This design was run with modified .lib files in place of the original ASAP7 PDK's. Gate delays, capacitances and power were changed (see the excerpt below), so these are not the results of the original ASAP7. The PDK's .lef, .gds and wire RC files are unchanged.

[config.mk]
export PLATFORM = asap7
export DESIGN_NAME = uart_receiver_flat
export DESIGN_NICKNAME = d
export VERILOG_FILES = /design/src/rtl/uart_pkg.sv /design/src/rtl/uart_receiver_if.sv /design/src/rtl/baud_unit.sv /design/src/rtl/uart_receiver.sv /design/src/flat_wrapper.sv
export SDC_FILE = /design/constraint.sdc
export NUM_CORES = 1
export LEC_CHECK = 0
export BC_NLDM_LIB_FILES = /design/modified/asap7sc7p5t_AO_RVT_FF_nldm_211120.lib /design/modified/asap7sc7p5t_INVBUF_RVT_FF_nldm_220122.lib /design/modified/asap7sc7p5t_OA_RVT_FF_nldm_211120.lib /design/modified/asap7sc7p5t_SIMPLE_RVT_FF_nldm_211120.lib /design/modified/asap7sc7p5t_SEQ_RVT_FF_nldm_220123.lib
export BUFFER_PORTS_ARGS = -buffer_cell BUFx2_ASAP7_75t_R
export CORE_MARGIN = 1
export CORE_UTILIZATION = 40
export CORNER = BC
export DETAILED_ROUTE_END_ITERATION = 6
export GPL_TIMING_DRIVEN = 0
export PLACE_DENSITY = 0.63
export SLEW_MARGIN = 30
export SYNTH_ARGS = -nofsm -noshare
export SYNTH_HDL_FRONTEND = slang
export SYNTH_SLANG_ARGS = --single-unit
export TNS_END_PERCENT = 50
[constraint.sdc]
# times in ps, capacitances in fF
create_clock -name clk -period 711 [get_ports clk]
set_clock_uncertainty 5 [all_clocks]
set_input_delay 0 -clock clk [delete_from_list [all_inputs] [get_ports clk]]
set_output_delay 0 -clock clk [all_outputs]
set_load 10 [all_outputs]
[src/rtl/uart_pkg.sv]
// Shared constants and types for the 8N1 UART receive path.
package uart_pkg;

    localparam int unsigned CLKS_PER_BIT_DEF = 868;
    localparam int unsigned WIDTH_DEF        = 8;
    localparam int unsigned HALF_BIT_DEF     = CLKS_PER_BIT_DEF / 2;

    typedef enum logic [1:0] {
        IDLE  = 2'd0,
        START = 2'd1,
        DATA  = 2'd2,
        STOP  = 2'd3
    } state_t;

    // Mid-bit offset for a given bit period.
    function automatic int unsigned half_bit(input int unsigned clks_per_bit);
        return clks_per_bit / 2;
    endfunction

endpackage

[src/rtl/uart_receiver_if.sv]
// Serial input, hold control and parallel result of the UART receiver.
interface uart_receiver_if
    import uart_pkg::*;
#(
    parameter int unsigned WIDTH = WIDTH_DEF
);
    logic             data;
    logic             hold_value;
    logic [WIDTH-1:0] rx;
    logic             rx_valid;
    logic             frame_error;
    logic             busy;

    modport master (
        output data, hold_value,
        input  rx, rx_valid, frame_error, busy
    );

    modport slave (
        input  data, hold_value,
        output rx, rx_valid, frame_error, busy
    );
endinterface

[src/rtl/baud_unit.sv]
// Bit-period counter that strobes once per bit at the mid-bit point.
module baud_unit
    import uart_pkg::*;
#(
    parameter int unsigned CLKS_PER_BIT = CLKS_PER_BIT_DEF
) (
    input  logic clk,
    input  logic reset,
    input  logic enable,
    input  logic restart,
    output logic sample_c
);
    localparam int unsigned CNT_W     = $clog2(CLKS_PER_BIT);
    localparam int unsigned SAMPLE_AT = half_bit(CLKS_PER_BIT) - 1;
    localparam int unsigned LAST      = CLKS_PER_BIT - 1;

    logic [CNT_W-1:0] cnt;

    // Held at zero while idle so every start bit begins a fresh bit period.
    always_ff @(posedge clk or negedge reset) begin
        if (!reset) begin
            cnt <= '0;
        end else if (!enable || restart) begin
            cnt <= '0;
        end else if (cnt == CNT_W'(LAST)) begin
            cnt <= '0;
        end else begin
            cnt <= cnt + CNT_W'(1);
        end
    end

    assign sample_c = enable && !restart && (cnt == CNT_W'(SAMPLE_AT));

endmodule

[src/rtl/uart_receiver.sv]
// 8N1 UART receiver: start detect, mid-bit sampling, stop check, byte output.
module uart_receiver
    import uart_pkg::*;
#(
    parameter int unsigned CLKS_PER_BIT = CLKS_PER_BIT_DEF,
    parameter int unsigned WIDTH        = WIDTH_DEF
) (
    input  logic            clk,
    input  logic            reset,
    uart_receiver_if.slave  bus
);
    localparam int unsigned IDX_W = (WIDTH > 1) ? $clog2(WIDTH) : 1;

    state_t           state_q, state_d;
    logic [IDX_W-1:0] bit_idx_q, bit_idx_d;
    logic [WIDTH-1:0] shift_q, shift_d;
    logic [WIDTH-1:0] rx_q, rx_d;
    logic             rx_valid_q, rx_valid_d;
    logic             frame_error_q, frame_error_d;
    logic             busy_q, busy_d;
    logic             sync1_q, sync2_q, prev_q;
    logic             fall_c, start_c, sample_c;

    // Synchroniser flops reset low so a line already low at release is not an edge.
    always_ff @(posedge clk or negedge reset) begin
        if (!reset) begin
            sync1_q <= 1'b0;
            sync2_q <= 1'b0;
            prev_q  <= 1'b0;
        end else begin
            sync1_q <= bus.data;
            sync2_q <= sync1_q;
            prev_q  <= sync2_q;
        end
    end

    assign fall_c = prev_q && !sync2_q;

    baud_unit #(
        .CLKS_PER_BIT (CLKS_PER_BIT)
    ) u_baud (
        .clk      (clk),
        .reset    (reset),
        .enable   (state_q != IDLE),
        .restart  (start_c),
        .sample_c (sample_c)
    );

    always_ff @(posedge clk or negedge reset) begin
        if (!reset) begin
            state_q       <= IDLE;
            bit_idx_q     <= '0;
            shift_q       <= '0;
            rx_q          <= '0;
            rx_valid_q    <= 1'b0;
            frame_error_q <= 1'b0;
            busy_q        <= 1'b0;
        end else begin
            state_q       <= state_d;
            bit_idx_q     <= bit_idx_d;
            shift_q       <= shift_d;
            rx_q          <= rx_d;
            rx_valid_q    <= rx_valid_d;
            frame_error_q <= frame_error_d;
            busy_q        <= busy_d;
        end
    end

    always_comb begin
        state_d       = state_q;
        bit_idx_d     = bit_idx_q;
        shift_d       = shift_q;
        rx_d          = rx_q;
        rx_valid_d    = 1'b0;
        frame_error_d = 1'b0;
        start_c       = 1'b0;

        case (state_q)
            IDLE: begin
                if (fall_c) begin
                    state_d   = START;
                    bit_idx_d = '0;
                    start_c   = 1'b1;
                end
            end
            START: begin
                // A line back high at mid start bit was a glitch.
                if (sample_c) begin
                    state_d   = sync2_q ? IDLE : DATA;
                    bit_idx_d = '0;
                end
            end
            DATA: begin
                if (sample_c) begin
                    shift_d[bit_idx_q] = sync2_q;
                    if (bit_idx_q == IDX_W'(WIDTH - 1)) begin
                        state_d = STOP;
                    end else begin
                        bit_idx_d = bit_idx_q + IDX_W'(1);
                    end
                end
            end
            STOP: begin
                if (sample_c) begin
                    state_d = IDLE;
                    if (sync2_q) begin
                        if (!bus.hold_value) begin
                            rx_d       = shift_q;
                            rx_valid_d = 1'b1;
                        end
                    end else begin
                        frame_error_d = 1'b1;
                    end
                end
            end
            default: state_d = IDLE;
        endcase

        busy_d = (state_d != IDLE);
    end

    assign bus.rx          = rx_q;
    assign bus.rx_valid    = rx_valid_q;
    assign bus.frame_error = frame_error_q;
    assign bus.busy        = busy_q;

endmodule

[src/flat_wrapper.sv]
// flat-port wrapper written by rule: the top's interface ports become plain ports
module uart_receiver_flat import uart_pkg::*;
#(
    parameter int unsigned CLKS_PER_BIT = CLKS_PER_BIT_DEF,
    parameter int unsigned WIDTH        = WIDTH_DEF
)
  (clk, reset, bus_data, bus_hold_value, bus_rx, bus_rx_valid, bus_frame_error, bus_busy);
  uart_receiver_if #(.WIDTH(WIDTH)) bus_i ();
  input  logic clk;
  input  logic reset;
  input wire logic [$bits(bus_i.data)-1:0] bus_data;
  input wire logic [$bits(bus_i.hold_value)-1:0] bus_hold_value;
  output wire logic [$bits(bus_i.rx)-1:0] bus_rx;
  output wire logic [$bits(bus_i.rx_valid)-1:0] bus_rx_valid;
  output wire logic [$bits(bus_i.frame_error)-1:0] bus_frame_error;
  output wire logic [$bits(bus_i.busy)-1:0] bus_busy;
  assign bus_i.data = bus_data;
  assign bus_i.hold_value = bus_hold_value;
  assign bus_rx = bus_i.rx;
  assign bus_rx_valid = bus_i.rx_valid;
  assign bus_frame_error = bus_i.frame_error;
  assign bus_busy = bus_i.busy;
  uart_receiver #(.CLKS_PER_BIT(CLKS_PER_BIT), .WIDTH(WIDTH)) u_core (.clk(clk), .reset(reset), .bus(bus_i));
endmodule
[asap7_excerpts/config.mk]
# From asap7/config.mk (excerpt)
# A value set with ?= is a default, which the design's own settings replace.
export DONT_USE_CELLS          = *x1p*_ASAP7* *xp*_ASAP7*
export DONT_USE_CELLS          += SDF* ICG*
export MIN_ROUTING_LAYER       ?= M2
export MIN_CLK_ROUTING_LAYER   ?= M4
export MAX_ROUTING_LAYER       ?= M7
[asap7_excerpts/tech.lef]
# From asap7/lef/asap7_tech_1x_201209.lef (excerpt)
LAYER M2
  TYPE ROUTING ;
  DIRECTION HORIZONTAL ;
  WIDTH 0.018 ;
  PITCH 0.045 0.036 ;
END M2
LAYER M3
  TYPE ROUTING ;
  DIRECTION VERTICAL ;
  PITCH 0.036 ;
  WIDTH 0.018 ;
END M3
LAYER M4
  TYPE ROUTING ;
  DIRECTION HORIZONTAL ;
  PITCH 0.048 ;
  WIDTH 0.024 ;
END M4
LAYER M5
  TYPE ROUTING ;
  DIRECTION VERTICAL ;
  PITCH 0.048 ;
  WIDTH 0.024 ;
END M5
LAYER M6
  TYPE ROUTING ;
  DIRECTION HORIZONTAL ;
  PITCH 0.064 ;
  WIDTH 0.032 ;
END M6
LAYER M7
  TYPE ROUTING ;
  DIRECTION VERTICAL ;
  PITCH 0.064 ;
  WIDTH 0.032 ;
  TYPE ROUTING ;
  DIRECTION VERTICAL ;
END M7
# From asap7/lef/asap7sc7p5t_28_R_1x_220121a.lef (excerpt)
SITE asap7sc7p5t
  CLASS CORE ;
  SIZE 0.054 BY 0.270 ;
END asap7sc7p5t
[asap7_excerpts/setRC.tcl]
# From asap7/setRC.tcl (excerpt)
# Resistance in kohm and capacitance in fF, per um of wire. Final timing uses extracted values instead.
set_layer_rc -layer M2 -resistance 4.62311E-02 -capacitance 1.84542E-01
set_layer_rc -layer M3 -resistance 3.63251E-02 -capacitance 1.53955E-01
set_layer_rc -layer M4 -resistance 2.03083E-02 -capacitance 1.89434E-01
set_layer_rc -layer M5 -resistance 1.93005E-02 -capacitance 1.71593E-01
set_layer_rc -layer M6 -resistance 1.18619E-02 -capacitance 1.76146E-01
set_layer_rc -layer M7 -resistance 1.25311E-02 -capacitance 1.47030E-01
set_wire_rc -signal -resistance 3.23151E-02 -capacitance 1.73323E-01
set_wire_rc -clock -resistance 5.13971E-02 -capacitance 1.44549E-01
[asap7_excerpts/modified/cells.lib]
/* modified .lib: these are not the original PDK's values */
/* An excerpt, not the whole library; the values are the modified ones that the flow read. It holds,
   for a selection of cell families, the type with the most instances after synthesis (run 1). It
   also covers part of the worst setup path after layout (run 1). Delay tables are given for some
   arcs of that path, cut to the rows and columns near its slews and loads. Further tables are
   examples, with their first few index points only. All files have the units and conditions of the
   first. Other cells, attributes and tables are omitted. */
/* /design/modified/asap7sc7p5t_AO_RVT_FF_nldm_211120.lib (modified) */
library (asap7sc7p5t_AO_RVT_FF_nldm_211120) {
  delay_model : table_lookup;
  capacitive_load_unit (1,ff);
  leakage_power_unit : "1pW";
  time_unit : "1ps";
  voltage_unit : "1V";
  nom_voltage : 0.77;
  lu_table_template (delay_template_7x7_x1) {
    variable_1 : input_net_transition;
    variable_2 : total_output_net_capacitance;
  }
  cell (AOI21x1_ASAP7_75t_R) {
    area : 0.11664;
    leakage_power () {
      value : 143.003;
    }
    pin (Y) {
      direction : output;
      function : "(!A1 * !B) + (!A2 * !B)";
      max_capacitance : 23.04;
      timing () {
        related_pin : "A1";
        timing_sense : negative_unate;
        timing_type : combinational;
        cell_rise (delay_template_7x7_x1) {
          index_1 ("5, 10");
          index_2 ("0.36, 0.72");
          values ( \
            "9.42966, 11.0669", \
            "10.9152, 12.7353" \
          );
        }
      }
    }
    pin (A1) {
      direction : input;
      capacitance : 1.46295;
    }
    pin (A2) {
      direction : input;
      capacitance : 1.28593;
    }
    pin (B) {
      direction : input;
      capacitance : 1.46511;
    }
  }
}
/* /design/modified/asap7sc7p5t_INVBUF_RVT_FF_nldm_220122.lib (modified) */
library (asap7sc7p5t_INVBUF_RVT_FF_nldm_211120) {
  lu_table_template (delay_template_7x7_x1) {
    variable_1 : input_net_transition;
    variable_2 : total_output_net_capacitance;
  }
  cell (BUFx2_ASAP7_75t_R) {
    area : 0.0729;
    pin (Y) {
      direction : output;
      function : "A";
      max_capacitance : 92.16;
      timing () {
        related_pin : "A";
        timing_sense : positive_unate;
        timing_type : combinational;
        cell_fall (delay_template_7x7_x1) {
          index_1 ("10, 20");
          index_2 ("1.44, 2.88");
          values ( \
            "26.9091, 30.8687", \
            "32.5039, 36.4791" \
          );
        }
      }
    }
    pin (A) {
      direction : input;
      capacitance : 0.634746;
    }
  }
  cell (BUFx6f_ASAP7_75t_R) {
    area : 0.1458;
    leakage_power () {
      value : 579.265;
    }
    pin (Y) {
      direction : output;
      function : "A";
      max_capacitance : 184.32;
      timing () {
        related_pin : "A";
        timing_sense : positive_unate;
        timing_type : combinational;
        cell_fall (delay_template_7x7_x1) {
          index_1 ("5, 10, 20, 40");
          index_2 ("5.76, 11.52");
          values ( \
            "23.7945, 28.7003", \
            "26.8215, 31.7636", \
            "32.3716, 37.2231", \
            "40.4361, 45.5125" \
          );
        }
      }
    }
    pin (A) {
      direction : input;
      capacitance : 1.46648;
    }
  }
  cell (INVx1_ASAP7_75t_R) {
    area : 0.04374;
    leakage_power () {
      value : 33.5947;
    }
    pin (Y) {
      direction : output;
      function : "!A";
      max_capacitance : 46.08;
    }
    pin (A) {
      direction : input;
      capacitance : 0.813622;
    }
  }
  cell (INVx2_ASAP7_75t_R) {
    area : 0.05832;
    pin (Y) {
      direction : output;
      function : "!A";
      max_capacitance : 92.16;
      timing () {
        related_pin : "A";
        timing_sense : negative_unate;
        timing_type : combinational;
        cell_rise (delay_template_7x7_x1) {
          index_1 ("10, 20");
          index_2 ("1.44, 2.88, 5.76");
          values ( \
            "11.4877, 15.6086, 22.5646", \
            "15.1139, 20.6111, 28.9852" \
          );
        }
      }
    }
    pin (A) {
      direction : input;
      capacitance : 1.57134;
    }
  }
}
/* /design/modified/asap7sc7p5t_OA_RVT_FF_nldm_211120.lib (modified) */
library (asap7sc7p5t_OA_RVT_FF_nldm_211120) {
  lu_table_template (delay_template_7x7_x1) {
    variable_1 : input_net_transition;
    variable_2 : total_output_net_capacitance;
  }
  cell (OAI21x1_ASAP7_75t_R) {
    area : 0.11664;
    leakage_power () {
      value : 180.402;
    }
    pin (Y) {
      direction : output;
      function : "(!A1 * !A2) + (!B)";
      max_capacitance : 46.08;
      timing () {
        related_pin : "A1";
        timing_sense : negative_unate;
        timing_type : combinational;
        cell_rise (delay_template_7x7_x1) {
          index_1 ("5, 10");
          index_2 ("0.72, 1.44");
          values ( \
            "9.53012, 11.925", \
            "11.4119, 13.7692" \
          );
        }
      }
    }
    pin (A1) {
      direction : input;
      capacitance : 1.4127;
    }
    pin (A2) {
      direction : input;
      capacitance : 1.22997;
    }
    pin (B) {
      direction : input;
      capacitance : 1.57193;
    }
  }
}
/* /design/modified/asap7sc7p5t_SIMPLE_RVT_FF_nldm_211120.lib (modified) */
library (asap7sc7p5t_SIMPLE_RVT_FF_nldm_250407) {
  lu_table_template (delay_template_7x7) {
    variable_1 : input_net_transition;
    variable_2 : total_output_net_capacitance;
  }
  power_lut_template (power_template_7x7) {
    variable_1 : input_transition_time;
    variable_2 : total_output_net_capacitance;
  }
  cell (AND2x2_ASAP7_75t_R) {
    area : 0.08748;
    cell_leakage_power : 127.945;
    leakage_power () {
      value : 127.945;
    }
    pin (Y) {
      direction : output;
      function : "(A * B)";
      max_capacitance : 92.16;
      timing () {
        related_pin : "A";
        timing_sense : positive_unate;
        timing_type : combinational;
        cell_rise (delay_template_7x7) {
          index_1 ("5, 10");
          index_2 ("1.44, 2.88, 5.76");
          values ( \
            "16.1258, 18.887, 23.6501", \
            "17.2021, 19.9607, 24.7176" \
          );
        }
      }
      internal_power () {
        related_pin : "B";
        rise_power (power_template_7x7) {
          index_1 ("5, 10, 20");
          index_2 ("1.44, 2.88");
          values ( \
            "0.923958, 0.954813", \
            "0.909987, 0.936957", \
            "0.892405, 0.909086" \
          );
        }
      }
    }
    pin (A) {
      direction : input;
      capacitance : 0.684288;
    }
    pin (B) {
      direction : input;
      capacitance : 0.698183;
    }
  }
  cell (NAND2x1_ASAP7_75t_R) {
    area : 0.08748;
    cell_leakage_power : 144.585;
    leakage_power () {
      value : 144.585;
    }
    pin (Y) {
      direction : output;
      function : "(!A) + (!B)";
      max_capacitance : 46.08;
      timing () {
        related_pin : "A";
        timing_sense : negative_unate;
        timing_type : combinational;
        cell_rise (delay_template_7x7) {
          index_1 ("5, 10, 20");
          index_2 ("0.72, 1.44");
          values ( \
            "9.15083, 11.5135", \
            "11.0849, 13.4617", \
            "14.5073, 17.3353" \
          );
        }
      }
      internal_power () {
        related_pin : "B";
        rise_power (power_template_7x7) {
          index_1 ("5, 10, 20");
          index_2 ("0.72, 1.44, 2.88");
          values ( \
            "0.32892, 0.359616, 0.387702", \
            "0.299994, 0.326626, 0.357603", \
            "0.289768, 0.3057, 0.327075" \
          );
        }
      }
    }
    pin (A) {
      direction : input;
      capacitance : 1.04661;
    }
    pin (B) {
      direction : input;
      capacitance : 1.04813;
    }
  }
  cell (NOR3x1_ASAP7_75t_R) {
    area : 0.16038;
    cell_leakage_power : 96.0037;
    leakage_power () {
      value : 96.0037;
    }
    pin (Y) {
      direction : output;
      function : "(!A * !B * !C)";
      max_capacitance : 46.08;
      timing () {
        related_pin : "A";
        timing_sense : negative_unate;
        timing_type : combinational;
        cell_rise (delay_template_7x7) {
          index_1 ("5, 10");
          index_2 ("0.72, 1.44");
          values ( \
            "7.00754, 9.16357", \
            "8.43075, 10.6157" \
          );
        }
      }
    }
    pin (A) {
      direction : input;
      capacitance : 1.39217;
    }
    pin (B) {
      direction : input;
      capacitance : 1.3546;
    }
    pin (C) {
      direction : input;
      capacitance : 1.31648;
    }
  }
  cell (OR3x1_ASAP7_75t_R) {
    area : 0.08748;
    cell_leakage_power : 76.447;
    leakage_power () {
      value : 76.447;
    }
    pin (Y) {
      direction : output;
      function : "(A) + (B) + (C)";
      max_capacitance : 46.08;
      timing () {
        related_pin : "C";
        timing_sense : positive_unate;
        timing_type : combinational;
        cell_fall (delay_template_7x7) {
          index_1 ("5, 10, 20");
          index_2 ("0.72, 1.44, 2.88");
          values ( \
            "19.5506, 22.092, 26.3088", \
            "20.4262, 22.9666, 27.1822", \
            "22.1118, 24.6406, 28.8582" \
          );
        }
      }
    }
    pin (A) {
      direction : input;
      capacitance : 0.660232;
    }
    pin (B) {
      direction : input;
      capacitance : 0.619319;
    }
    pin (C) {
      direction : input;
      capacitance : 0.652731;
    }
  }
  cell (TIEHIx1_ASAP7_75t_R) {
    area : 0.04374;
    cell_leakage_power : 1.30592;
    leakage_power () {
      value : 1.30592;
    }
    pin (H) {
      direction : output;
      function : "1";
    }
  }
  cell (XNOR2x2_ASAP7_75t_R) {
    area : 0.16038;
    cell_leakage_power : 234.635;
    leakage_power () {
      value : 234.635;
    }
    pin (Y) {
      direction : output;
      function : "(A * B) + (!A * !B)";
      max_capacitance : 92.16;
      timing () {
        related_pin : "A";
        timing_sense : non_unate;
        timing_type : combinational;
        cell_rise (delay_template_7x7) {
          index_1 ("5, 10, 20");
          index_2 ("1.44, 2.88, 5.76");
          values ( \
            "21.3574, 23.6928, 27.8857", \
            "22.5474, 24.8884, 29.0771", \
            "24.6303, 26.9683, 31.1678" \
          );
        }
      }
    }
    pin (A) {
      direction : input;
      capacitance : 1.23375;
    }
    pin (B) {
      direction : input;
      capacitance : 1.15635;
    }
  }
}
/* /design/modified/asap7sc7p5t_SEQ_RVT_FF_nldm_220123.lib (modified) */
library (asap7sc7p5t_SEQ_RVT_FF_nldm_220123) {
  lu_table_template (delay_template_7x7) {
    variable_1 : input_net_transition;
    variable_2 : total_output_net_capacitance;
  }
  power_lut_template (passive_power_template_7x1) {
    variable_1 : input_transition_time;
  }
  cell (DFFASRHQNx1_ASAP7_75t_R) {
    area : 0.37908;
    leakage_power () {
      value : 217.365;
    }
    pin (QN) {
      direction : output;
      function : "IQN";
      max_capacitance : 46.08;
      timing () {
        related_pin : "CLK";
        timing_sense : non_unate;
        timing_type : rising_edge;
        cell_fall (delay_template_7x7) {
          index_1 ("40, 80");
          index_2 ("2.88, 5.76, 11.52");
          values ( \
            "55.2367, 64.8754, 80.4174", \
            "60.7485, 70.3828, 85.9414" \
          );
        }
      }
    }
    pin (CLK) {
      direction : input;
      capacitance : 0.699381;
      internal_power () {
        when : "(!D * !RESETN * !SETN * !QN)";
        rise_power (passive_power_template_7x1) {
          index_1 ("5, 10, 20");
          values ( \
            "0.669, 0.65932, 0.649944" \
          );
        }
      }
    }
    pin (D) {
      direction : input;
      capacitance : 0.866566;
    }
    pin (RESETN) {
      direction : input;
      capacitance : 1.11604;
    }
    pin (SETN) {
      direction : input;
      capacitance : 1.6186;
    }
    ff (IQN,IQNN) {
      clear : "!SETN";
      clocked_on : "CLK";
      next_state : "!D";
      preset : "!RESETN";
    }
  }
}
Results with the modified .lib:
# Use of the excerpt's cells after synthesis (run 1)
# lib_cell n total_area_um2
set synth_cells_by_type {}
lappend synth_cells_by_type {DFFASRHQNx1 37 14.026}
lappend synth_cells_by_type {INVx1 19 0.831}
lappend synth_cells_by_type {AND2x2 17 1.487}
lappend synth_cells_by_type {NAND2x1 17 1.487}
lappend synth_cells_by_type {OR3x1 17 1.487}
lappend synth_cells_by_type {AOI21x1 10 1.166}
lappend synth_cells_by_type {BUFx6f 6 0.875}
lappend synth_cells_by_type {OAI21x1 6 0.700}
lappend synth_cells_by_type {NOR3x1 2 0.321}
lappend synth_cells_by_type {BUFx2 2 0.146}
lappend synth_cells_by_type {INVx2 2 0.117}
lappend synth_cells_by_type {XNOR2x2 1 0.160}
lappend synth_cells_by_type {TIEHIx1 1 0.044}
lappend synth_cells_by_type {{other types (20)} 48 5.263}
lappend synth_cells_by_type {{all cells} 185 28.110}

# Worst setup path after layout (run 1), arc by arc
# Loads are pin plus wire capacitance. Wire resistance can move a delay away from a plain table lookup.
dict set report layout_launch {
  kind {register to register}
  launch_clk_at_ps 77.3
}
# lib_cell pins edge_in_out input_wire_delay_ps in_slew_ps fanout load_cap_fF cell_delay_ps out_arrival_ps
set layout_path_arcs {}
lappend layout_path_arcs {DFFASRHQNx1 CLK->QN rise->fall 0.0 54.1 5 4.17 61.3 138.6}
lappend layout_path_arcs {OR3x1 A->Y fall->fall 0.3 34.7 1 0.76 25.2 164.2}
lappend layout_path_arcs {OR3x1 C->Y fall->fall 0.0 9.1 1 1.52 23.0 187.2}
lappend layout_path_arcs {BUFx6f A->Y fall->fall 0.1 12.9 10 8.35 30.1 217.4}
lappend layout_path_arcs {OR2x2 A->Y fall->fall 0.7 20.1 1 1.49 19.9 238.1}
lappend layout_path_arcs {BUFx6f A->Y fall->fall 0.1 8.1 7 8.32 27.6 265.7}
lappend layout_path_arcs {OR5x1 E->Y fall->fall 0.5 19.5 1 0.68 33.2 299.4}
lappend layout_path_arcs {BUFx2 A->Y fall->fall 0.0 11.2 1 1.60 28.0 327.4}
lappend layout_path_arcs {INVx2 A->Y fall->rise 0.1 13.3 1 0.91 11.0 338.5}
dict set report layout_path_end {
  arrival_ps 338.5
  required_time_ps 768.9
  slack_ps 430.3
}

Results with the modified .lib:
==> key figures, run 1 <==
Outcome
  – Run status: complete, no violations

Power
  – Leak pwr: 28.22 nW
  – Combinational power share: roughly a quarter
  – Power share of the clock group: 23.7%
  – Net Switching: 0.06532 mW
  – Seq pwr share: 52.4%
  – Maximum VDD drop: 0.001579 V
  – PwrDens: 7698 nW/um^2
  – Switching Fraction: 25.02%
  – P_int: 0.1957 mW

Critical path
  – Slowest cell on crit path: DFFASRHQNx1
  – Slowest cell delay on critical path: between 60 and 70 ps
  – CP cell instances: OR3x1 -> OR3x1 -> BUFx6f -> OR2x2 -> BUFx6f -> OR5x1 -> BUFx2 -> INVx2
  – WP buf/inv: 4
  – Critical setup path kind: reg -> reg
  – Crit path arrival time: 339 ps
  – Worst path top cell family by delay: simple AND/OR/NAND/NOR gates
  – WP data required: 769 ps
  – CP max FO: 10
  – Crit end category: register
  – CP Launch Type: register

Timing
  – Pins over their slew limit: 0
  – Tcrit/Tclk final: between 30 and 40%
  – RSZ-0062 raised after global routing: false
  – Final min period: between 200 and 300 ps
  – Endpoints failing setup: 0
  – Worst Tran Pin Value: 91.85 ps
  – Slew margin rel.: 71.30%
  – Max Clk Rate: 3563 MHz
  – Final hold slack: around 1.6 ps
  – Final hold vios: 0
  – Final TNS setup: 0 ps

Finish
  – Area grow syn2layout: 20.64%
  – Ant diodes: 0
  – Layout net count: 256
  – Ratio of cells with drive above 1 in the final layout: 31.35%
  – Highest-count cells in the layout ignoring fill and taps: DFFASRHQNx1 (37), TIEHIx1 (37), BUFx2 (29)

Clock network
  – TritonCTS Sinks: 37
  – Worst-case clock buffer depth: 2
  – H-Tree Depth: 2
  – Number of buffers created by CTS: 5
  – Skew-Pair Late Insertion Delay: a little under 80 ps
  – Root Buffer: BUFx2
  – Post-CTS Setup Repair Bufs: 0
  – CTS Hold Bufs: 10
  – Clock-pin slew on the worst setup and hold paths: 54 ps
  – CTS tree: built

Yosys
  – Cells after Synth: 185
  – Mapped Area: roughly 28 um^2
  – Syn avg cell area: about 0.15 um^2
  – Synth Warn #: 1
  – Synth cell types: 33
  – #FFs+latches synth: 37
  – Seq/Total Area, Yosys: 49.90%

Die
  – Num rows: 30
  – Die X: slightly above 10 um
  – Die footprint: 107.8 um^2
  – DIE HEIGHT: 10.38 um
  – Initial Utilization: between 40% and 50%
  – Core footprint: 67.36 um^2
  – Io pins: 15

Global routing
  – Overflow after GRT: 0
  – First-pass GRT wire length: between 700 and 800 um
  – Vias in the first global route: 1629
  – Global-route usage over all layers: 5.303%
  – Pin count of the biggest net entering global routing: 38

Routing
  – DR DRC count: 0
  – Via-per-instance ratio: 5.689
  – Iter 0 DRT Violations: 14
  – Via count: between 1500 and 2000
  – DR pass1 iterations: 3
  – WL final: between 400 and 500 um
  – Post-route ant nets: 0
  – Routed len/inst: roughly 1.4 um

Worst hold path
  – Hold/Removal Path Class: in -> async

Place
  – Routability Congestion: slightly above 0.5
  – Dpl hpwl: just over 300 um
  – Number of port buffers: 14

Job
  – Max-Cap Viols: 0
-- flip-flops by register name (all words and copies together), names as in the netlist --
signal                  count
u_core.bit_idx_q            3
u_core.bus.busy             1
u_core.bus.frame_error      1
u_core.bus.rx               8
u_core.bus.rx_valid         1
u_core.prev_q               1
u_core.shift_q              8
u_core.state_q              2
u_core.sync1_q              1
u_core.sync2_q              1
u_core.u_baud.cnt          10
-- final timing paths --
| kind | slack [ps] | end | depth (start not counted) | start |
|---|---|---|---|---|
| setup / recovery | 430 | u_core.bus.rx_valid | 8 | u_core.u_baud.cnt[5] |
| min in group clk | 8 | u_core.bus.rx[6] | 5 | bus_hold_value |
| max in group asynchronous | 665 | u_core.bit_idx_q[2] | 4 | reset |
| setup reg to reg | 430 | u_core.bus.rx_valid | 8 | u_core.u_baud.cnt[5] |
| hold reg to reg | 33 | u_core.sync2_q | 1 | u_core.sync1_q |
| hold / removal | 2 | u_core.shift_q[0] | 4 | reset |
-- power groups by stage --
| stage | clock network [mW] | registers (mW) | logic (mW) |
|---|---|---|---|
| floorplan | 0 | 0.139 | 0.0544 |
| global placement | 0 | 0.140 | 0.0603 |
| detailed placement | 0 | 0.140 | 0.0605 |
| CTS | 0.0623 | 0.137 | 0.0626 |
| global route | 0.0647 | 0.138 | 0.0648 |
| finish | 0.0618 | 0.137 | 0.0624 |
-- cell families after synthesis --
group                  Yosys count  synth area share [%]
AO/OA/AOI/OAI                   30                 12.34
XOR/XNOR                         2                 1.141
buffers and inverters           32                 8.247
flip-flops                      37                 49.90
other                            1                0.1556
AND/OR/NAND/NOR                 83                 28.22
-- worst reg2reg max path, stage delays in order, from the launching register on --
cell         delay, ps
DFFASRHQNx1         61
OR3x1               26
OR3x1               23
BUFx6f              30
OR2x2               21
BUFx6f              28
OR5x1               34
BUFx2               28
INVx2               11
-- stage by stage --
| stage | area (um^2) | worst slack [ps] | power [mW] | cells | utilization (%) |
|---|---|---|---|---|---|
| after global routing | 33.91 | 423.5 | 0.2672 | 312 | 50.35 |
| after detailed placement | 32.47 | 454.7 | 0.2004 | 295 | 48.20 |
| after floorplan | 29.68 | 469.1 | 0.1932 | 221 | - |
| after global placement | 32.46 | 456.1 | 0.2004 | 295 | 48.18 |
| after CTS | 33.91 | 429.3 | 0.2619 | 312 | 50.35 |
| final | 33.91 | 430.3 | 0.2611 | 312 | 50.35 |
-- synth_stat cells, drive strengths merged --
master | count | share of area (%)
OAI21 | 6 | 2.5
OR3 | 18 | 5.7
XOR2 | 1 | 0.57
OR2 | 5 | 1.7
OR4 | 6 | 2.2
OR5 | 5 | 2.1
OA21 | 4 | 1.5
BUF | 11 | 4.9
TIEHI | 1 | 0.16
AND3 | 8 | 2.5
AO32 | 1 | 0.41
DFFASRHQN | 37 | 50
OAI22 | 1 | 0.52
AND2 | 17 | 5.3
XNOR2 | 1 | 0.57
NAND2 | 17 | 5.3
NOR3 | 3 | 2.2
AND4 | 2 | 0.73
AOI21 | 10 | 4.1
INV | 21 | 3.4
AO22 | 2 | 1.0
NOR2 | 2 | 0.62
OA33 | 1 | 0.52
OA22 | 1 | 0.52
AO21 | 4 | 1.2
-- layout make-up --
| type | instances | area (um^2) |
|---|---|---|
| Tap cell | 60 | 1.750 |
| Inverter | 21 | 0.9477 |
| Buffer | 11 | 1.371 |
| Tie cell | 37 | 1.618 |
| Sequential cell | 37 | 14.03 |
| Multi-Input combinational cell | 115 | 11.72 |
| Fill cell | 369 | 33.45 |
| Clock buffer | 7 | 0.6124 |
| Timing Repair Buffer | 24 | 1.866 |
-- layer usage --
| layer | part of all wire [%] | routed length [um] | global-route usage, % |
|---|---|---|---|
| M2 | 41 | 178 | 12.17 |
| M3 | 51 | 221 | 10.45 |
| M4 | 5.3 | 23 | 1.711 |
| M5 | 2.5 | 11 | 1.547 |
| M6 | 0 | 0 | 0 |
| M7 | 0 | 0 | 0 |
Power figures use the tool's default switching activity.
==> inputs of run 2 (changes only) <==
PLACE_DENSITY = 0.65   (was 0.63)
clock period = 229 ps   (was 711 ps; I/O delays follow)
Results with the modified .lib:
==> key figures, run 2 (synthesized netlist as in run 1, its figures left out) <==
Power
  – PwrDens: 26800 nW/um^2 (+250%)
  – Leak pwr: 31.00 nW (+9.9%)
  – Maximum VDD drop: 0.006183 V (+290%)
  – Total power: 0.9546 mW (+270%)

Routing
  – DR DRC count: 0 (unchanged)
  – Iter 0 DRT Violations: 33 (+19)
  – WL final: 469 um (+8.1%)
  – Routed len/inst: 1.448 um (+4.1%)
  – M4 WL: 22 um (-4.3%)
  – Post-route ant nets: 0 (unchanged)
  – M2 wire length: 193 um (+8.4%)
  – M3 Wirelength: 241 um (+9.0%)
  – Via count: 1858 (+4.7%)
  – Via-per-instance ratio: 5.735 (+0.80%)
  – DR pass1 iterations: 3 (unchanged)

Die
  – Initial Utilization: 41.73% (unchanged)
  – Io pins: 15 (unchanged)
  – Num rows: 30 (unchanged)
  – Die X: 10.38 um (unchanged)
  – Core footprint: 67.36 um^2 (unchanged)
  – DIE HEIGHT: 10.38 um (unchanged)
  – Die footprint: 107.8 um^2 (unchanged)

Worst hold path
  – Hold/Removal Path Class: in -> reg

Finish
  – Area grow syn2layout: 26.71%
  – Number of flip-flops under the largest register name: 10 (unchanged)
  – Reg area: 14.03 um^2 (unchanged)
  – Ant diodes: 0 (unchanged)
  – Highest-count cells in the layout ignoring fill and taps: DFFASRHQNx1 (37), TIEHIx1 (37), BUFx2 (29)
  – Layout net count: 267 (+4.3%)
  – Fillers: 368 (-0.27%)
  – Ratio of cells with drive above 1 in the final layout: 37.50% (+6.2 points)
  – Finished Cell Area: 35.62 um^2 (+5.0%)
  – Multi-input combinational cell area: 12.35 um^2 (+5.3%)
  – Top reg by flops: u_core.u_baud.cnt

Critical path
  – Worst path top cell family by delay: compound AO/OA/AOI/OAI gates
  – CP cell instances: INVx3 -> NAND2x2 -> OR4x2 -> AO32x1 -> AO22x2
  – Crit path arrival time: 310 ps (-28 ps)
  – WP buf/inv: 1 (-3)
  – Slowest cell delay on critical path: 66 ps (+5 ps)
  – Slowest cell on crit path: DFFASRHQNx1
  – Critical setup path kind: reg -> reg
  – WP data required: 301 ps (-468 ps)
  – CP max FO: 7 (-3)
  – Crit end category: register
  – FF-to-FF setup slack: -10 ps (-440 ps)
  – CP Launch Type: register

Timing
  – RSZ-0062 raised after global routing: true
  – Endpoints failing setup: 7 (+7)
  – Final hold vios: 0 (unchanged)
  – Tcrit/Tclk final: 104.2% (+65 points)
  – Max Clk Rate: 4191 MHz (+18%)
  – Slew margin rel.: 71.54% (+0.24 points)
  – Final min period: 238.6 ps (-42.04 ps)
  – Setup ws final: -9.624 ps (-440.0 ps)
  – Pins over their slew limit: 0 (unchanged)
  – Worst Tran Pin Value: 91.08 ps (-0.7740 ps)

Clock network
  – Clock-pin slew on the worst setup and hold paths: 63 ps (+9 ps)
  – CTS tree: built
  – TritonCTS Sinks: 37 (unchanged)
  – Skew-Pair Late Insertion Delay: 80 ps (+3 ps)
  – Worst-case clock buffer depth: 2 (unchanged)
  – H-Tree Depth: 2 (unchanged)
  – Number of buffers created by CTS: 5 (unchanged)
  – Root Buffer: BUFx2

Outcome
  – Run status: finished with violations
  – Failing checks: negative setup slack

Global routing
  – Pin count of the biggest net entering global routing: 38 (unchanged)
  – Global-route usage over all layers: 5.662% (+0.36 points)
  – Vias in the first global route: 1700 (+4.4%)
  – Overflow after GRT: 0 (unchanged)
  – First-pass GRT wire length: 793 um (+6.6%)

Place
  – Number of port buffers: 14 (unchanged)
  – Placed Instance Area: 32.82 um^2 (+1.1%)
  – Dpl hpwl: 303.4 um (-1.5%)
  – Routability Congestion: 0.5147 (+2.2%)

Job
  – Max-Cap Viols: 0 (unchanged)
-- run 2: cell types whose count changed in the layout (fill, tap and decap cells not counted), moves of 2 or more --
| cell | previous run | this run |
|---|---|---|
| AND2x2 | 17 | 12 |
| AND2x4 | 0 | 5 |
| BUFx16f | 0 | 2 |
| BUFx3 | 3 | 16 |
| BUFx6f | 7 | 2 |
| INVx1 | 19 | 16 |
| INVx2 | 2 | 4 |
| INVx3 | 0 | 2 |
| OR3x1 | 17 | 15 |
| OR3x2 | 1 | 4 |
| OR4x1 | 5 | 3 |
| OR4x2 | 1 | 4 |
-- run 2: final timing paths --
check | to | cells past startpoint | startpoint
max in group asynchronous | u_core.bus.rx[7] | 5 | reset
setup / recovery | u_core.bit_idx_q[1] | 5 | u_core.state_q[1]
hold reg to reg | u_core.sync2_q | 1 | u_core.sync1_q
hold / removal | u_core.bus.rx_valid | 6 | bus_hold_value
min in group asynchronous | u_core.sync1_q | 5 | reset
setup reg to reg | u_core.bit_idx_q[1] | 5 | u_core.state_q[1]
-- run 2: per-layer routing --
metal	global-route usage [%]	vias to the layer above	share of wire (%)
M6	0	0	0
M3	11.33	68	51
M7	0	-	0
M5	1.741	0	2.3
M4	1.822	11	4.7
M2	12.70	1036	41
M1	-	743	-
-- run 2: cell type report --
type / instances / area share [%]
multi-input cells: 117 / 34.67
clock inverters: 1 / 0.2047
repair buffers: 40 / 9.292
inverters: 21 / 2.824
plain buffers: 4 / 1.351
clock buffers: 7 / 2.824
well taps: 60 / 4.912
flip-flops and latches: 37 / 39.38
tie cells: 37 / 4.544
-- run 2: power by group --
part	internal, mW	leakage (nW)	total (mW)	switching [mW]
combinational	0.137	24.4	0.231	0.0936
sequential	0.400	4.66	0.422	0.0216
clock	0.191	1.98	0.302	0.111
total	0.729	31.0	0.955	0.226
-- run 2: per-stage QoR --
step	utilization (%)	setup TNS, ps	hold WS, ps	worst slack, ps	cells
3_5_place_dp	48.72	-336.2	5.559	-25.31	295
5_1_grt	52.88	-87.26	4.436	-14.13	324
2_1_floorplan	-	-141.2	-21.90	-12.90	221
4_1_cts	52.68	-24.58	6.110	-9.663	323
3_3_place_gp	48.70	-322.3	5.423	-24.79	295
6_report	52.88	-36.00	7.481	-9.624	324
-- run 2: worst reg2reg max path, delay by kind of cell, from the launching register on --
| kind | cells | stage delay [ps] |
|---|---|---|
| buf+inv | 1 | 31 |
| flops | 1 | 66 |
| simple gates | 2 | 59 |
| compound gates | 2 | 73 |
-- run 2: repair_timing --
item,in CTS,in global routing
setup endpoints to repair,24,9
pin swaps,5,6
hold buffers,11,0
setup buffers,14,3
endpoints found under the hold margin,47,0
cloned,2,0
==> inputs of run 3 (changes only) <==
BUFFER_PORTS_ARGS = -buffer_cell BUFx4_ASAP7_75t_R   (was -buffer_cell BUFx2_ASAP7_75t_R)
Results with the modified .lib:
==> key figures, run 3 (synthesized netlist as in run 1, its figures left out) <==
Timing
  – Max Clk Rate: 4199 MHz (+0.19%)
  – Worst Tran Pin Value: 88.19 ps (-2.892 ps)
  – Final hold vios: 0 (unchanged)
  – Endpoints failing setup: 8 (+1)
  – Tcrit/Tclk final: 104.0% (-0.20 points)
  – Pins over their slew limit: 0 (unchanged)
  – Final hold slack: 9.702 ps (+2.220 ps)
  – Final TNS setup: -30.28 ps (+5.719 ps)
  – RSZ-0062 raised after global routing: true
  – Setup ws final: -9.162 ps (+0.4623 ps)
  – Final min period: 238.2 ps (-0.4623 ps)
  – Slew margin rel.: 72.44% (+0.90 points)

Global routing
  – Pin count of the biggest net entering global routing: 38 (unchanged)
  – First-pass GRT wire length: 779 um (-1.8%)
  – Vias in the first global route: 1743 (+2.5%)
  – Global-route usage over all layers: 5.544% (-0.12 points)
  – Overflow after GRT: 0 (unchanged)

Place
  – Number of port buffers: 14 (unchanged)
  – Dpl hpwl: 304.5 um (+0.36%)
  – Routability Congestion: 0.5132 (-0.29%)

Clock network
  – Clock-pin slew on the worst setup and hold paths: 61 ps (-2 ps)
  – Root Buffer: BUFx2
  – TritonCTS Sinks: 37 (unchanged)
  – H-Tree Depth: 2 (unchanged)
  – Skew-Pair Late Insertion Delay: 81 ps (about the same)
  – CTS tree: built
  – Number of buffers created by CTS: 5 (unchanged)
  – Worst-case clock buffer depth: 2 (unchanged)

Critical path
  – Critical setup path kind: reg -> reg
  – Crit path arrival time: 310 ps (about the same)
  – CP Launch Type: register
  – RR Endpoint: u_core.bit_idx_q[1]
  – WP data required: 301 ps (about the same)
  – CP max FO: 6 (-1)
  – Slowest cell on crit path: DFFASRHQNx1
  – R2R depth: 5 (unchanged)
  – CP cell instances: INVx3 -> NAND2x2 -> OR4x2 -> AO32x1 -> AO22x2
  – Crit end category: register
  – RR Startpoint: u_core.state_q[1]
  – FF-to-FF setup slack: -9 ps (about the same)
  – Slowest cell delay on critical path: 71 ps (+4 ps)

Die
  – Io pins: 15 (unchanged)
  – Core footprint: 67.36 um^2 (unchanged)
  – Die X: 10.38 um (unchanged)
  – Num rows: 30 (unchanged)
  – Die footprint: 107.8 um^2 (unchanged)
  – DIE HEIGHT: 10.38 um (unchanged)
  – Initial Utilization: 41.73% (unchanged)

Routing
  – Routed len/inst: 1.402 um (-3.1%)
  – Via-per-instance ratio: 5.780 (+0.80%)
  – Via count: 1867 (+0.48%)
  – M4 WL: 23 um (+4.5%)
  – DR pass1 iterations: 2 (-1)
  – DR DRC count: 0 (unchanged)
  – WL final: 453 um (-3.4%)
  – M3 Wirelength: 229 um (-5.0%)
  – M2 wire length: 189 um (-2.1%)
  – Iter 0 DRT Violations: 34 (+3.0%)
  – Post-route ant nets: 0 (unchanged)

Finish
  – Layout net count: 266 (-0.37%)
  – Highest-count cells in the layout ignoring fill and taps: DFFASRHQNx1 (37), TIEHIx1 (37), BUFx3 (16), OR3x1 (16)
  – Fin util: 53.40% (+0.52 points)
  – Ratio of cells with drive above 1 in the final layout: 37.64% (+0.14 points)
  – Number of flip-flops under the largest register name: 10 (unchanged)
  – Top reg by flops: u_core.u_baud.cnt
  – Area grow syn2layout: 27.96%
  – Ant diodes: 0 (unchanged)

Worst hold path
  – Hold/Removal Path Class: in -> async

Outcome
  – Run status: finished with violations
  – Failing checks: negative setup slack

Power
  – PwrDens: 24990 nW/um^2 (-6.8%)
  – Maximum VDD drop: 0.006108 V (-1.2%)
  – Leak pwr: 33.52 nW (+8.1%)

Job
  – Max-Cap Viols: 0 (unchanged)
run 3: cell count changes in the layout (fill, tap and decap cells not counted), sizes merged:
| cell | change |
|---|---|
| OR4 | -1 |
run 3: through the flow:
step	setup slack [ps]	std cells	cell area, um^2	power, mW
detailed placement	-25.66	295	33.21	0.6247
global route	-13.77	323	35.97	0.9198
floorplan	-12.90	221	30.03	0.5999
CTS	-8.554	321	35.63	0.9005
global placement	-24.83	295	33.21	0.6233
finish	-9.162	323	35.97	0.8988
run 3: cell type report:
class / instances / area (um^2)
inverter: 21 / 1.021
tap: 60 / 1.750
fill: 355 / 31.39
clock buffer: 7 / 0.8311
multi-input combinational: 116 / 12.39
tie: 37 / 1.618
sequential: 37 / 14.03
timing repair buffer: 40 / 3.718
clock inverter: 1 / 0.1021
buffer: 4 / 0.5103
run 3: repair_timing:
| action | in CTS | in global routing |
|---|---|---|
| pin swaps | 7 | 4 |
| hold endpoints to repair | 47 | 0 |
| setup buffers | 14 | 2 |
| gates cloned | 1 | 0 |
| hold buffers | 10 | 0 |
| setup endpoints to repair | 25 | 18 |
run 3: critical path: cells and delay by family (launching register included):
| kind | cells | cell delay [ps] |
|---|---|---|
| DFF | 1 | 71 |
| buffers and inverters | 1 | 30 |
| AOI/OAI and AO/OA | 2 | 74 |
| and+or+nand+nor | 2 | 53 |
run 3: worst max path at each step:
stage                               from                   to  slack, ps  cells past startpoint
detailed placement  u_core.u_baud.cnt[5]     u_core.bus.rx[0]        -26                      7
finish                 u_core.state_q[1]  u_core.bit_idx_q[1]         -9                      5
floorplan           u_core.u_baud.cnt[7]    u_core.shift_q[1]        -13                      7
global route        u_core.u_baud.cnt[4]  u_core.bit_idx_q[1]        -14                      5
CTS                    u_core.state_q[1]  u_core.bit_idx_q[1]         -9                      5
global placement    u_core.u_baud.cnt[5]     u_core.bus.rx[0]        -25                      7
run 3: metal layers:
| metal | up-vias | GRT usage [%] | share of wire [%] |
|---|---|---|---|
| M1 | 738 | - | - |
| M2 | 1052 | 12.57 | 42 |
| M3 | 67 | 11.02 | 51 |
| M4 | 10 | 1.822 | 5.1 |
| M5 | 0 | 1.625 | 2.4 |
| M6 | 0 | 0 | 0 |
| M7 | - | 0 | 0 |
run 3: power by group:
| group | switching, mW | total, mW | leakage (nW) | internal [mW] |
|---|---|---|---|---|
| clock | 0.112 | 0.263 | 1.58 | 0.151 |
| combinational | 0.0858 | 0.210 | 27.3 | 0.124 |
| sequential | 0.0256 | 0.426 | 4.66 | 0.400 |
